===== config.mk =====
export PLATFORM = asap7
export DESIGN_NAME = led_status_arb
export DESIGN_NICKNAME = d
export VERILOG_FILES = /design/src/rtl/led_arb_pkg.sv /design/src/rtl/led_tick_gen.sv /design/src/rtl/led_status_arb.sv
export SDC_FILE = /design/constraint.sdc
export NUM_CORES = 1
export LEC_CHECK = 0
export ABC_CLOCK_PERIOD_IN_PS = 690
export BUFFER_PORTS_ARGS = -buffer_cell BUFx2_ASAP7_75t_R
export CAP_MARGIN = 25
export CORE_MARGIN = 3
export CORE_UTILIZATION = 32
export CORNER = BC
export DETAILED_ROUTE_END_ITERATION = 6
export PLACE_DENSITY = 0.47
export SLEW_MARGIN = 20
export SYNTH_ARGS = -nofsm -noshare
export SYNTH_HDL_FRONTEND = slang
export SYNTH_SLANG_ARGS = --single-unit

===== constraint.sdc =====
# times in ps, capacitances in fF
create_clock -name clk_100M -period 690 [get_ports clk_100M]
set_input_delay 207 -clock clk_100M [delete_from_list [all_inputs] [get_ports clk_100M]]
set_output_delay 207 -clock clk_100M [all_outputs]
set_load 2 [all_outputs]

===== src/rtl/led_arb_pkg.sv =====
// Shared constants, FSM encoding and pattern helpers for the LED status arbiter.
// Pattern timing is expressed in 1 ms ticks.
package led_arb_pkg;

    localparam logic [1:0] MODE_SOLID = 2'b00;
    localparam logic [1:0] MODE_SLOW  = 2'b01;
    localparam logic [1:0] MODE_FAST  = 2'b10;
    localparam logic [1:0] MODE_BURST = 2'b11;

    localparam int SLOW_HALF_MS = 500;
    localparam int FAST_HALF_MS = 125;
    localparam int BURST_ON_MS  = 200;
    localparam int BURST_GAP_MS = 1000;
    localparam int HB_HALF_MS   = 1000;

    // Longest period is a 7-pulse burst: 7*400+1000 = 3800 ticks.
    localparam int PHASE_W = 12;

    typedef enum logic {
        ST_IDLE = 1'b0,
        ST_SHOW = 1'b1
    } state_t;

    function automatic int burst_count(input logic [2:0] code);
        return (code == 3'd0) ? 1 : int'(code);
    endfunction

    function automatic logic [PHASE_W-1:0] pattern_period(input logic [1:0] mode,
                                                         input logic [2:0] code);
        case (mode)
            MODE_SLOW:  return PHASE_W'(2 * SLOW_HALF_MS);
            MODE_FAST:  return PHASE_W'(2 * FAST_HALF_MS);
            MODE_BURST: return PHASE_W'(burst_count(code) * 2 * BURST_ON_MS + BURST_GAP_MS);
            default:    return PHASE_W'(1);
        endcase
    endfunction

    function automatic logic pattern_on(input logic [1:0] mode, input logic [2:0] code,
                                        input logic [PHASE_W-1:0] phase);
        logic on;
        on = 1'b0;
        case (mode)
            MODE_SOLID: on = 1'b1;
            MODE_SLOW:  on = (int'(phase) < SLOW_HALF_MS);
            MODE_FAST:  on = (int'(phase) < FAST_HALF_MS);
            default: begin
                for (int k = 0; k < 7; k++) begin
                    if (k < burst_count(code) &&
                        int'(phase) >= k * 2 * BURST_ON_MS &&
                        int'(phase) <  k * 2 * BURST_ON_MS + BURST_ON_MS)
                        on = 1'b1;
                end
            end
        endcase
        return on;
    endfunction

endpackage


===== src/rtl/led_tick_gen.sv =====
// Prescaler producing a registered 1-cycle tick every DIV clocks,
// plus the free-running heartbeat that toggles every HB_HALF_MS ticks.
module led_tick_gen
    import led_arb_pkg::*;
#(
    parameter int DIV = 100_000
)(
    input  logic clk_100M,
    input  logic rst_n,
    output logic tick,
    output logic hb_led
);

    localparam int CNT_W = (DIV > 1) ? $clog2(DIV) : 1;
    localparam int HB_W  = $clog2(HB_HALF_MS);

    logic [CNT_W-1:0] cnt;
    logic [HB_W-1:0]  hb_cnt;

    // NOTE: sequential state uses non-blocking assignments so every register samples pre-edge values.
    always_ff @(posedge clk_100M or negedge rst_n) begin
        if (!rst_n) begin
            cnt    <= '0;
            tick   <= 1'b0;
            hb_cnt <= '0;
            hb_led <= 1'b1;
        end else begin
            tick <= (cnt == CNT_W'(DIV - 1));
            cnt  <= (cnt == CNT_W'(DIV - 1)) ? '0 : cnt + 1'b1;
            if (tick) begin
                if (hb_cnt == HB_W'(HB_HALF_MS - 1)) begin
                    hb_cnt <= '0;
                    hb_led <= ~hb_led;
                end else begin
                    hb_cnt <= hb_cnt + 1'b1;
                end
            end
        end
    end

endmodule


===== src/rtl/led_status_arb.sv =====
// Shares two board LEDs: led[0] heartbeat, led[1] pattern of the highest-priority requester
// with a minimum hold time. Optional `LED_PWM_EN dims the led[1] on-phase with a 1/16-step duty.
module led_status_arb
    import led_arb_pkg::*;
#(
    parameter int CLK_FREQ_HZ = 100_000_000,
    parameter int TICK_HZ     = 1000,
    parameter int NREQ        = 4,
    parameter int MIN_HOLD_MS = 500
`ifdef LED_PWM_EN
    ,parameter int PWM_DUTY   = 4
`endif
)(
    input  logic              clk_100M,
    input  logic              rst_n,
    input  logic [NREQ-1:0]   req,
    input  logic [2*NREQ-1:0] req_mode,
    input  logic [3*NREQ-1:0] req_code,
    output logic [NREQ-1:0]   grant,
    output logic [1:0]        led
);

    localparam int IDX_W  = (NREQ > 1) ? $clog2(NREQ) : 1;
    localparam int HOLD_W = $clog2(MIN_HOLD_MS + 1);

    logic                tick;
    logic                hb_led;
    state_t              state_q, state_d;
    logic [NREQ-1:0]     grant_d;
    logic [1:0]          mode_q, mode_d;
    logic [2:0]          code_q, code_d;
    logic [PHASE_W-1:0]  phase_q, phase_d;
    logic [HOLD_W-1:0]   hold_q, hold_d;
    logic                led1_q, led1_d;
    logic [IDX_W-1:0]    pick_idx;
    logic [NREQ-1:0]     pick_oh;
    logic                relatch;
    logic                hold_done;
    logic                pwm_on;

    led_tick_gen #(.DIV(CLK_FREQ_HZ / TICK_HZ)) u_tick_gen (
        .clk_100M (clk_100M),
        .rst_n    (rst_n),
        .tick     (tick),
        .hb_led   (hb_led)
    );

`ifdef LED_PWM_EN
    logic [3:0] pwm_cnt;
    always_ff @(posedge clk_100M or negedge rst_n) begin
        if (!rst_n) pwm_cnt <= '0;
        else        pwm_cnt <= pwm_cnt + 1'b1;
    end
    assign pwm_on = (5'(pwm_cnt) < 5'(PWM_DUTY));
`else
    assign pwm_on = 1'b1;
`endif

    // Lowest set index wins.
    always_comb begin
        pick_idx = '0;
        for (int i = NREQ - 1; i >= 0; i--) begin
            if (req[i]) pick_idx = IDX_W'(i);
        end
        pick_oh = (|req) ? (NREQ'(1) << pick_idx) : '0;
    end

    always_ff @(posedge clk_100M or negedge rst_n) begin
        if (!rst_n) begin
            state_q <= ST_IDLE;
            grant   <= '0;
            mode_q  <= MODE_SOLID;
            code_q  <= '0;
            phase_q <= '0;
            hold_q  <= '0;
            led1_q  <= 1'b0;
        end else begin
            state_q <= state_d;
            grant   <= grant_d;
            mode_q  <= mode_d;
            code_q  <= code_d;
            phase_q <= phase_d;
            hold_q  <= hold_d;
            led1_q  <= led1_d;
        end
    end

    assign hold_done = (hold_q >= HOLD_W'(MIN_HOLD_MS));

    // NOTE: every signal gets a default first so no path leaves one unassigned (no latches).
    always_comb begin
        state_d = state_q;
        grant_d = grant;
        mode_d  = mode_q;
        code_d  = code_q;
        phase_d = phase_q;
        hold_d  = hold_q;
        relatch = 1'b0;
        if (tick) begin
            case (state_q)
                ST_IDLE: begin
                    if (|req) begin
                        state_d = ST_SHOW;
                        relatch = 1'b1;
                    end
                end
                default: begin
                    if (hold_done && !(|req)) begin
                        state_d = ST_IDLE;
                        grant_d = '0;
                        phase_d = '0;
                        hold_d  = '0;
                    end else if (hold_done && pick_oh != grant) begin
                        relatch = 1'b1;
                    end else begin
                        hold_d  = hold_done ? hold_q : hold_q + 1'b1;
                        phase_d = (phase_q == pattern_period(mode_q, code_q) - PHASE_W'(1))
                                  ? '0 : phase_q + 1'b1;
                    end
                end
            endcase
        end
        if (relatch) begin
            grant_d = pick_oh;
            mode_d  = req_mode[2*pick_idx +: 2];
            code_d  = req_code[3*pick_idx +: 3];
            phase_d = '0;
            hold_d  = '0;
        end
    end

    always_comb begin
        led1_d = (state_d == ST_SHOW) && pattern_on(mode_d, code_d, phase_d) && pwm_on;
    end

    assign led = {led1_q, hb_led};

endmodule


==> flow_summary_export.csv, run 1 <==
group,metric,value,unit
outcome,outcome,"complete, no violations",
global_routing,grt_max_degree,50,
power,irDropWorstVdd,0.9128,mV
clock_network,ctsHoldBuffers,0,
yosys,yosys.area.top_type,"DFFASRHQNx1",
die,core,195.6,um^2
layout,post-route-util,36.77,%
timing,slew_headroom,57.17,%
die,die_area,409.8,um^2
timing,finalSetupViolations,0,
detailed_routing,vias,4668,
die,row_count,51,
clock_network,clockRootBuffer,"BUFx4",
yosys,synth_top_flop_cell,"DFFASRHQNx1",
hold_path,hp-class,"reg -> reg",
yosys,yosysTopAreaCellShare,35.62,%
worst_setup_path,slowest_delay,41,ps
detailed_routing,wl_m2,606,um
timing,min_period_over_period,72.41,%
placed_design,place.gp.congestion,0.5450,
clock_network,cts.path.max_buffers,2,
layout,syn_to_final_growth,10.76,%
global_routing,grt_pass1_vias,4273,
clock_network,clock_latency,47,ps
placed_design,hpwl,1116,um
timing,clock.fmax,2001,MHz
layout,fin_nets,585,
yosys,syn_area_per_cell,0.1333,um^2
worst_setup_path,critPathArrivalTime,542,ps
timing,rsz0062_at_grt,"no",
global_routing,grt_overflow,0,
global_routing,grt_pass1_wl,2241,um
yosys,ys_warn_count,1,
detailed_routing,wl_m3,659,um
layout,n_antenna_cell,0,
clock_network,cts.sinks,61,
yosys,synth_area,64.93,um^2
timing,setup-tns-final,0,ps
die,die_w,20.24,um
global_routing,track_usage,4.243,%
yosys,ys_seq_elements,61,
worst_setup_path,end_kind,"flop",
run,maxCapViolCount,0,
clock_network,cts_setup_buffers,0,
placed_design,pre_cts_ws,145.6,ps
worst_setup_path,reg2reg_slack,300,ps
detailed_routing,routed_wl,1448,um
detailed_routing,wl_m4,104,um
detailed_routing,drc,0,
worst_setup_path,path_buf_inv,1,
timing,finClkSkew,3.463,ps
yosys,synth-seq-area-share,35.62,%
die,ios,32,
layout,drive_above_1_share,32.80,%
clock_network,cts_tree,"built",
worst_setup_path,critPathMaxFanout,12,
detailed_routing,final_antenna_net_count,0,
clock_network,cts_buffers,9,
power,leakage,40.95,nW
clock_network,cts_max_level,3,
clock_network,clk_pin_slew_worst_paths,15,ps
die,chipHeight,20.24,um
yosys,synthCells,487,
timing,timing.final.max_slew_violations,0,
worst_setup_path,crit_path_start_kind,"input port",
clock_network,cts_resized,0,
detailed_routing,drtPass1Iterations,4,
detailed_routing,wl_per_cell,2.174,um
worst_setup_path,crit_chain,"BUFx2, NOR2x2, AND3x1, XNOR2x1, AO21x2, AOI211x1, AO21x2, AO21x1, NAND2x1, OA211x2, AO21x1, OAI22x1, OR4x1, AO32x1",
timing,finalWorstSetupSlack,190.4,ps
timing,min_period,499.6,ps
power,p_per_area,2779,nW/um^2
layout,final_cell_mix,"DFFASRHQNx1, TIEHIx1, AND2x2",
worst_setup_path,cp_data_required_time,732,ps
timing,hold_viol,0,
yosys,synth-async-reset-ratio,100.0,%
worst_setup_path,critical_path_class,"in -> reg",
timing,worst_slew_pin_slew,137.1,ps
placed_design,portBuffers,31,
worst_setup_path,crit_family,"compound AO/OA/AOI/OAI gates",
worst_setup_path,crit_path_top_delay_cell,"AO21x2",
yosys,ys_top_cells_by_area,"DFFASRHQNx1, AND2x2, OR3x1",
detailed_routing,drtIter0Drc,91,
layout,fillers,991,
die,start_util,33.20,%
detailed_routing,vias_per_cell,7.009,
yosys,synth.distinct_cells,36,
## routing by layer
metal  track usage (%)  up-vias  share of wire (%)
M5               2.011        0                5.3
M2               9.551     2640                 42
M3               7.727      194                 46
M6                   0        0                  0
M4               1.503       41                7.2
M7                   0        -                  0
M1                   -     1793                  -
## per-stage QoR
step           instances  cell area (um^2)  total power [mW]  hold WS [ps]
2_1_floorplan        547             67.55           0.09487         37.15
5_1_grt              666             71.91            0.2082         41.61
4_1_cts              666             71.91            0.2024         40.92
3_3_place_gp         650             70.26            0.1013         40.15
3_5_place_dp         650             70.26            0.1015         40.71
6_report             666             71.91            0.1998         40.46
## final cells by class
type / instances / area (um^2) / area share, %
inverters: 34 / 1.502 / 2.088
clock buffers: 13 / 1.414 / 1.967
flip-flops and latches: 61 / 23.12 / 32.16
repair buffers: 32 / 2.347 / 3.264
well taps: 102 / 2.974 / 4.136
clock inverters: 3 / 0.2333 / 0.3244
tie cells: 61 / 2.668 / 3.710
multi-input cells: 360 / 37.65 / 52.35
## cells by family (layout without fill, tap and decap cells)
logic type / count (synthesis) / count (layout) / synth area share [%]
flops: 61 / 61 / 35.62
compound gates: 125 / 125 / 21.76
buf+inv: 65 / 82 / 6.333
other cells: 1 / 61 / 0.06737
simple gates: 207 / 207 / 29.28
xor+xnor: 28 / 28 / 6.939
## flip-flops by register name (all words and copies together), names as in the netlist
register	cells
state_q	1
grant	4
phase_q	12
u_tick_gen.cnt	17
mode_q	2
hold_q	9
led1_q	1
u_tick_gen.hb_led	1
u_tick_gen.tick	1
u_tick_gen.hb_cnt	10
code_q	3
## where the power goes
group / total [mW] / switching [mW] / internal [mW] / leakage (nW)
clock: 0.101 / 0.0507 / 0.0499 / 1.24
combinational: 0.0178 / 0.0110 / 0.00680 / 33.2
sequential: 0.0814 / 0 / 0.0814 / 6.50
total: 0.200 / 0.0617 / 0.138 / 40.9
## worst paths after layout
kind / startpoint / end / depth (start not counted)
max in group asynchronous: rst_n / u_tick_gen.hb_led$_DFFE_PN1P_ / 2
worst min register to register: hold_q[8]$_DFFE_PN0P_ / hold_q[8]$_DFFE_PN0P_ / 1
worst min-delay path: hold_q[8]$_DFFE_PN0P_ / hold_q[8]$_DFFE_PN0P_ / 1
worst max-delay path: req[0] / led1_q$_DFF_PN0_ / 14
min in group asynchronous: rst_n / led1_q$_DFF_PN0_ / 1
worst max register to register: hold_q[5]$_DFFE_PN0P_ / led1_q$_DFF_PN0_ / 12
## synth_stat cells (4+ instances only)
cell and number:
AND2x2 44, AND3x1 18, AND4x1 12, AND5x1 6
AO21x1 36, AO32x1 4, AOI211x1 4, AOI21x1 12
BUFx2 25, BUFx6f 4, DFFASRHQNx1 61, INVx1 33
NAND2x1 27, NOR2x1 19, OA211x2 15, OA21x2 19
OAI21x1 20, OAI22x1 4, OR2x2 20, OR3x1 37
OR4x1 15, OR5x1 7, XNOR2x2 12, XOR2x2 15
(Power assumes the default switching activity.)
==> run 2: changes to the inputs <==
Settings changed: ABC_CLOCK_PERIOD_IN_PS 690 to 410, PLACE_DENSITY 0.47 to 0.48.
Clock period 690 ps to 410 ps, I/O delays scaled along.
==> flow_summary_export.csv, run 2 (synthesis gave the netlist of run 1 again) <==
group,metric,value,unit
outcome,outcome,"complete, no violations",
power,p_per_area,4815,nW/um^2
clock_network,clockRootBuffer,"BUFx4",
clock_network,cts_tree,"built",
worst_setup_path,end_kind,"flop",
power,seq_power_share,37.5,%
detailed_routing,vias,4899,
global_routing,grt_pass1_vias,4508,
detailed_routing,wl_per_cell,2.074,um
detailed_routing,drtPass1Iterations,3,
placed_design,place_area,73.96,um^2
detailed_routing,drc,0,
global_routing,grt_pass1_wl,2307,um
clock_network,cts.sinks,61,
power,switching_share,28.87,%
clock_network,clk_pin_slew_worst_paths,15,ps
detailed_routing,final_antenna_net_count,0,
power,intPower,0.2597,mW
timing,slew_headroom,45.22,%
global_routing,m4_usage,1.626,%
layout,syn_to_final_growth,16.84,%
timing,worst_slew_pin_slew,175.3,ps
layout,drive_above_1_share,37.25,%
layout,n_antenna_cell,0,
layout,final_cell_mix,"DFFASRHQNx1, TIEHIx1, AND2x2",
placed_design,dp_cells,691,
layout,fin_nets,626,
worst_setup_path,critPathArrivalTime,413,ps
timing,hold_viol,0,
clock_network,cts.path.max_buffers,2,
worst_setup_path,critical_path_class,"in -> reg",
die,chipHeight,20.24,um
power,irDropWorstVdd,1.264,mV
timing,timing.final.max_slew_violations,0,
layout,top_register,"u_tick_gen.cnt",
die,core,195.6,um^2
hold_path,hp-class,"reg -> reg",
clock_network,ctsHoldBuffers,0,
detailed_routing,routed_wl,1464,um
timing,finalSetupViolations,0,
global_routing,gr-max-usage-layer,"M2",
detailed_routing,vias_per_cell,6.939,
clock_network,cts_buffers,9,
global_routing,use_m2,9.580,%
timing,clock.fmax,2625,MHz
die,die_area,409.8,um^2
clock_network,cts_resized,0,
power,clkPwrFrac,53.6,%
detailed_routing,drtIter0Drc,105,
placed_design,hpwl,1143,um
power,power.switching,0.1054,mW
power,leakage,46.62,nW
layout,largest_reg_flops,17,
worst_setup_path,crit_path_start_kind,"input port",
power,combPwrFrac,8.9,%
layout,fillers,1021,
placed_design,place.gp.congestion,0.5524,
die,ios,32,
die,row_count,51,
timing,setup-tns-final,0,ps
worst_setup_path,critPathMaxFanout,8,
global_routing,grt_use_m3,8.540,%
placed_design,portBuffers,31,
layout,stdcell_count,706,
timing,min_period,381.0,ps
global_routing,grt_max_degree,43,
die,start_util,33.20,%
timing,finClkSkew,2.781,ps
clock_network,cts_max_level,3,
layout,fin_area,75.86,um^2
clock_network,clock_latency,46,ps
die,die_w,20.24,um
global_routing,grt_overflow,0,
global_routing,track_usage,4.332,%
layout,post-route-util,38.79,%
worst_setup_path,cp_data_required_time,442,ps
timing,rsz0062_at_grt,"no",
timing,min_period_over_period,92.92,%
run,maxCapViolCount,0,
layout,reg_top3,"u_tick_gen.cnt (17), phase_q (12), u_tick_gen.hb_cnt (10)",
clock_network,cts_setup_buffers,0,
-- run 2: cell count changes in the layout (fill, tap and decap cells not counted) --
cell,delta
BUFx2,-2
BUFx6f,+2
INVx3,-1
BUFx3,+39
BUFx12,+2
-- run 2: power groups by stage --
stage,logic (mW),clock network (mW),registers [mW]
6_report,0.0325,0.196,0.137
5_1_grt,0.0345,0.207,0.137
4_1_cts,0.0326,0.200,0.137
3_5_place_dp,0.0325,0,0.141
3_3_place_gp,0.0322,0,0.141
2_1_floorplan,0.0193,0,0.141
-- run 2: area by class of cell --
cell class              count  area [um^2]  share of cell area, %
clock buffers              13        1.735                  2.287
multi-input cells         360        37.65                  49.63
flip-flops and latches     61        23.12                  30.48
inverters                  34        1.502                  1.980
repair buffers             73        6.051                  7.976
clock inverters             2       0.1604                 0.2114
well taps                 102        2.974                  3.921
tie cells                  61        2.668                  3.517
-- run 2: worst max-delay path, stage by stage --
cell and delay, ps:
BUFx2 17, INVx1 11, AND5x1 31, NOR2x1 12, AO21x2 24, AOI211x1 14
BUFx3 18, AO211x2 21, OA211x2 31, NOR2x1 15, OR2x2 19, OR5x1 34
AOI21x1 10, OR4x1 13, AO32x1 17
-- run 2: final timing paths --
| check | startpoint | to | slack (ps) | depth (start not counted) |
|---|---|---|---|---|
| setup reg to reg | mode_q[1]$_DFF_PN0_ | led1_q$_DFF_PN0_ | 35 | 14 |
| setup / recovery | req[0] | led1_q$_DFF_PN0_ | 29 | 15 |
| max in group asynchronous | rst_n | u_tick_gen.cnt[3]$_DFF_PN0_ | 222 | 2 |
| hold / removal | hold_q[8]$_DFFE_PN0P_ | hold_q[8]$_DFFE_PN0P_ | 40 | 1 |
| hold reg to reg | hold_q[8]$_DFFE_PN0P_ | hold_q[8]$_DFFE_PN0P_ | 40 | 1 |
| min in group asynchronous | rst_n | phase_q[9]$_DFF_PN0_ | 93 | 1 |
-- run 2: layer usage --
layer  vias to the layer above  share of wire, %  wire length, um
M4                          25               9.1              133
M1                        1874                 -                -
M5                           0               2.3               33
M6                           0                 0                0
M2                        2782                40              589
M7                           -                 0                0
M3                         218                48              707
-- run 2: stage by stage --
stage | worst slack, ps | hold slack [ps] | power [mW]
6_report | 29.01 | 39.77 | 0.3652
5_1_grt | 24.69 | 40.69 | 0.3778
4_1_cts | 33.85 | 39.66 | 0.3692
3_5_place_dp | -16.47 | 39.49 | 0.1733
3_3_place_gp | -13.20 | 39.57 | 0.1730
2_1_floorplan | -21.36 | 37.15 | 0.1600
==> run 3: changes to the inputs <==
Settings changed: REMOVE_ABC_BUFFERS set to 1.
==> flow_summary_export.csv, run 3 (synthesis gave the netlist of run 1 again) <==
group,metric,value,unit
layout,n_antenna_cell,0,
power,leakage,47.80,nW
placed_design,place.gp.congestion,0.6155,
timing,hold_viol,0,
timing,min_period_over_period,93.60,%
placed_design,pre_cts_ws,-17.61,ps
worst_setup_path,crit_path_top_delay_cell,"DFFASRHQNx1",
timing,finClkSkew,3.187,ps
clock_network,clockRootBuffer,"BUFx4",
global_routing,grt_pass1_wl,2392,um
global_routing,grt_overflow,0,
detailed_routing,routed_wl,1532,um
timing,finalWorstSetupSlack,26.25,ps
global_routing,track_usage,4.516,%
layout,top_register,"u_tick_gen.cnt",
layout,fin_nets,635,
layout,post-route-util,39.18,%
timing,slew_headroom,71.28,%
layout,stdcell_count,716,
timing,worst_slew_pin_slew,91.91,ps
placed_design,hpwl,1227,um
timing,rsz0062_at_grt,"no",
power,p_per_area,4723,nW/um^2
global_routing,grt_pass1_vias,4542,
layout,reg_top3,"u_tick_gen.cnt (17), phase_q (12), u_tick_gen.hb_cnt (10)",
clock_network,cts.sinks,61,
detailed_routing,vias_per_cell,6.835,
clock_network,cts_resized,0,
detailed_routing,final_antenna_net_count,0,
placed_design,dp_cells,700,
clock_network,cts_max_level,3,
layout,largest_reg_flops,17,
clock_network,ctsHoldBuffers,0,
detailed_routing,drtIter0Drc,90,
timing,min_period,383.8,ps
die,start_util,33.20,%
detailed_routing,wl_per_cell,2.140,um
placed_design,place_area,74.75,um^2
clock_network,cts_buffers,9,
run,maxCapViolCount,0,
detailed_routing,vias,4894,
worst_setup_path,cp_data_required_time,455,ps
detailed_routing,drtPass1Iterations,4,
timing,finalSetupViolations,0,
layout,syn_to_final_growth,18.01,%
layout,drive_above_1_share,38.27,%
die,ios,32,
power,irDropWorstVdd,1.420,mV
worst_setup_path,crit_family,"compound AO/OA/AOI/OAI gates",
worst_setup_path,crit_chain,"AND2x2, AO21x1, XNOR2x2, OA211x2, AND5x1, AO21x2, BUFx3, OAI21x1, OA211x2, AO21x1, OA211x2, AO22x1, OR4x1, AO32x1",
hold_path,worstHoldPathCells,1,
global_routing,grt_max_degree,26,
clock_network,clock_latency,48,ps
worst_setup_path,crit_cells,14,
clock_network,cts_tree,"built",
layout,final_cell_mix,"DFFASRHQNx1, TIEHIx1, BUFx3",
timing,timing.final.max_slew_violations,0,
outcome,outcome,"complete, no violations",
clock_network,cts.path.max_buffers,2,
placed_design,portBuffers,31,
worst_setup_path,slowest_delay,63,ps
clock_network,cts_setup_buffers,0,
worst_setup_path,critPathArrivalTime,429,ps
clock_network,clk_pin_slew_worst_paths,18,ps
worst_setup_path,end_kind,"flop",
worst_setup_path,critPathMaxFanout,10,
die,chipHeight,20.24,um
die,die_area,409.8,um^2
worst_setup_path,crit_path_frequent_cell,"OA211x2",
detailed_routing,drc,0,
layout,fillers,1013,
die,die_w,20.24,um
layout,fin_area,76.62,um^2
timing,clock.fmax,2606,MHz
worst_setup_path,r2r_cells,14,
worst_setup_path,crit_path_start_kind,"flop",
die,row_count,51,
die,core,195.6,um^2
timing,setup-tns-final,0,ps
worst_setup_path,path_buf_inv,1,
hold_path,hp-class,"reg -> reg",
worst_setup_path,critical_path_class,"reg -> reg",
[run 3: metrics by stage]
step                hold WS (ps)  power (mW)
CTS                        39.20      0.3656
global route               40.36      0.3752
finish                     39.45      0.3618
detailed placement         39.07      0.1736
global placement           38.31      0.1733
floorplan                  37.16      0.1578
[run 3: cell type report]
class	instances	area, um^2	area share (%)
sequential	61	23.12	30.18
tie	61	2.668	3.482
timing repair buffer	82	6.838	8.925
clock buffer	11	1.385	1.808
multi-input combinational	360	37.65	49.13
inverter	34	1.502	1.960
tap	102	2.974	3.882
clock inverter	5	0.4811	0.6280
[run 3: per-layer routing]
layer / GRT usage [%] / wire length [um] / up-vias
M4: 1.871 / 128 / 43
M7: 0 / 0 / -
M1: - / - / 1893
M6: 0 / 0 / 0
M5: 1.141 / 32 / 0
M3: 8.994 / 748 / 192
M2: 9.888 / 622 / 2766
[run 3: power by group]
part / switching (mW) / leakage, nW / total, mW / internal, mW
registers: 0 / 6.50 / 0.137 / 0.137
clock network: 0.0986 / 1.52 / 0.192 / 0.0939
logic: 0.0191 / 39.8 / 0.0328 / 0.0136
total: 0.118 / 47.8 / 0.362 / 0.244
[run 3: final timing paths]
| check | to | from | slack (ps) |
|---|---|---|---|
| max in group asynchronous | grant[2]$_DFFE_PN0P_ | rst_n | 258 |
| min reg2reg | hold_q[8]$_DFFE_PN0P_ | hold_q[8]$_DFFE_PN0P_ | 39 |
| min | hold_q[8]$_DFFE_PN0P_ | hold_q[8]$_DFFE_PN0P_ | 39 |
| min in group asynchronous | u_tick_gen.cnt[2]$_DFF_PN0_ | rst_n | 88 |
| max reg2reg | led1_q$_DFF_PN0_ | mode_q[1]$_DFF_PN0_ | 26 |
| max | led1_q$_DFF_PN0_ | mode_q[1]$_DFF_PN0_ | 26 |
[run 3: worst register-to-register path: stages, from the launching register on]
cell and delay [ps]:
DFFASRHQNx1 63, AND2x2 29, AO21x1 18, XNOR2x2 20, OA211x2 19, AND5x1 40
AO21x2 33, BUFx3 20, OAI21x1 6, OA211x2 30, AO21x1 19, OA211x2 22
AO22x1 19, OR4x1 23, AO32x1 22
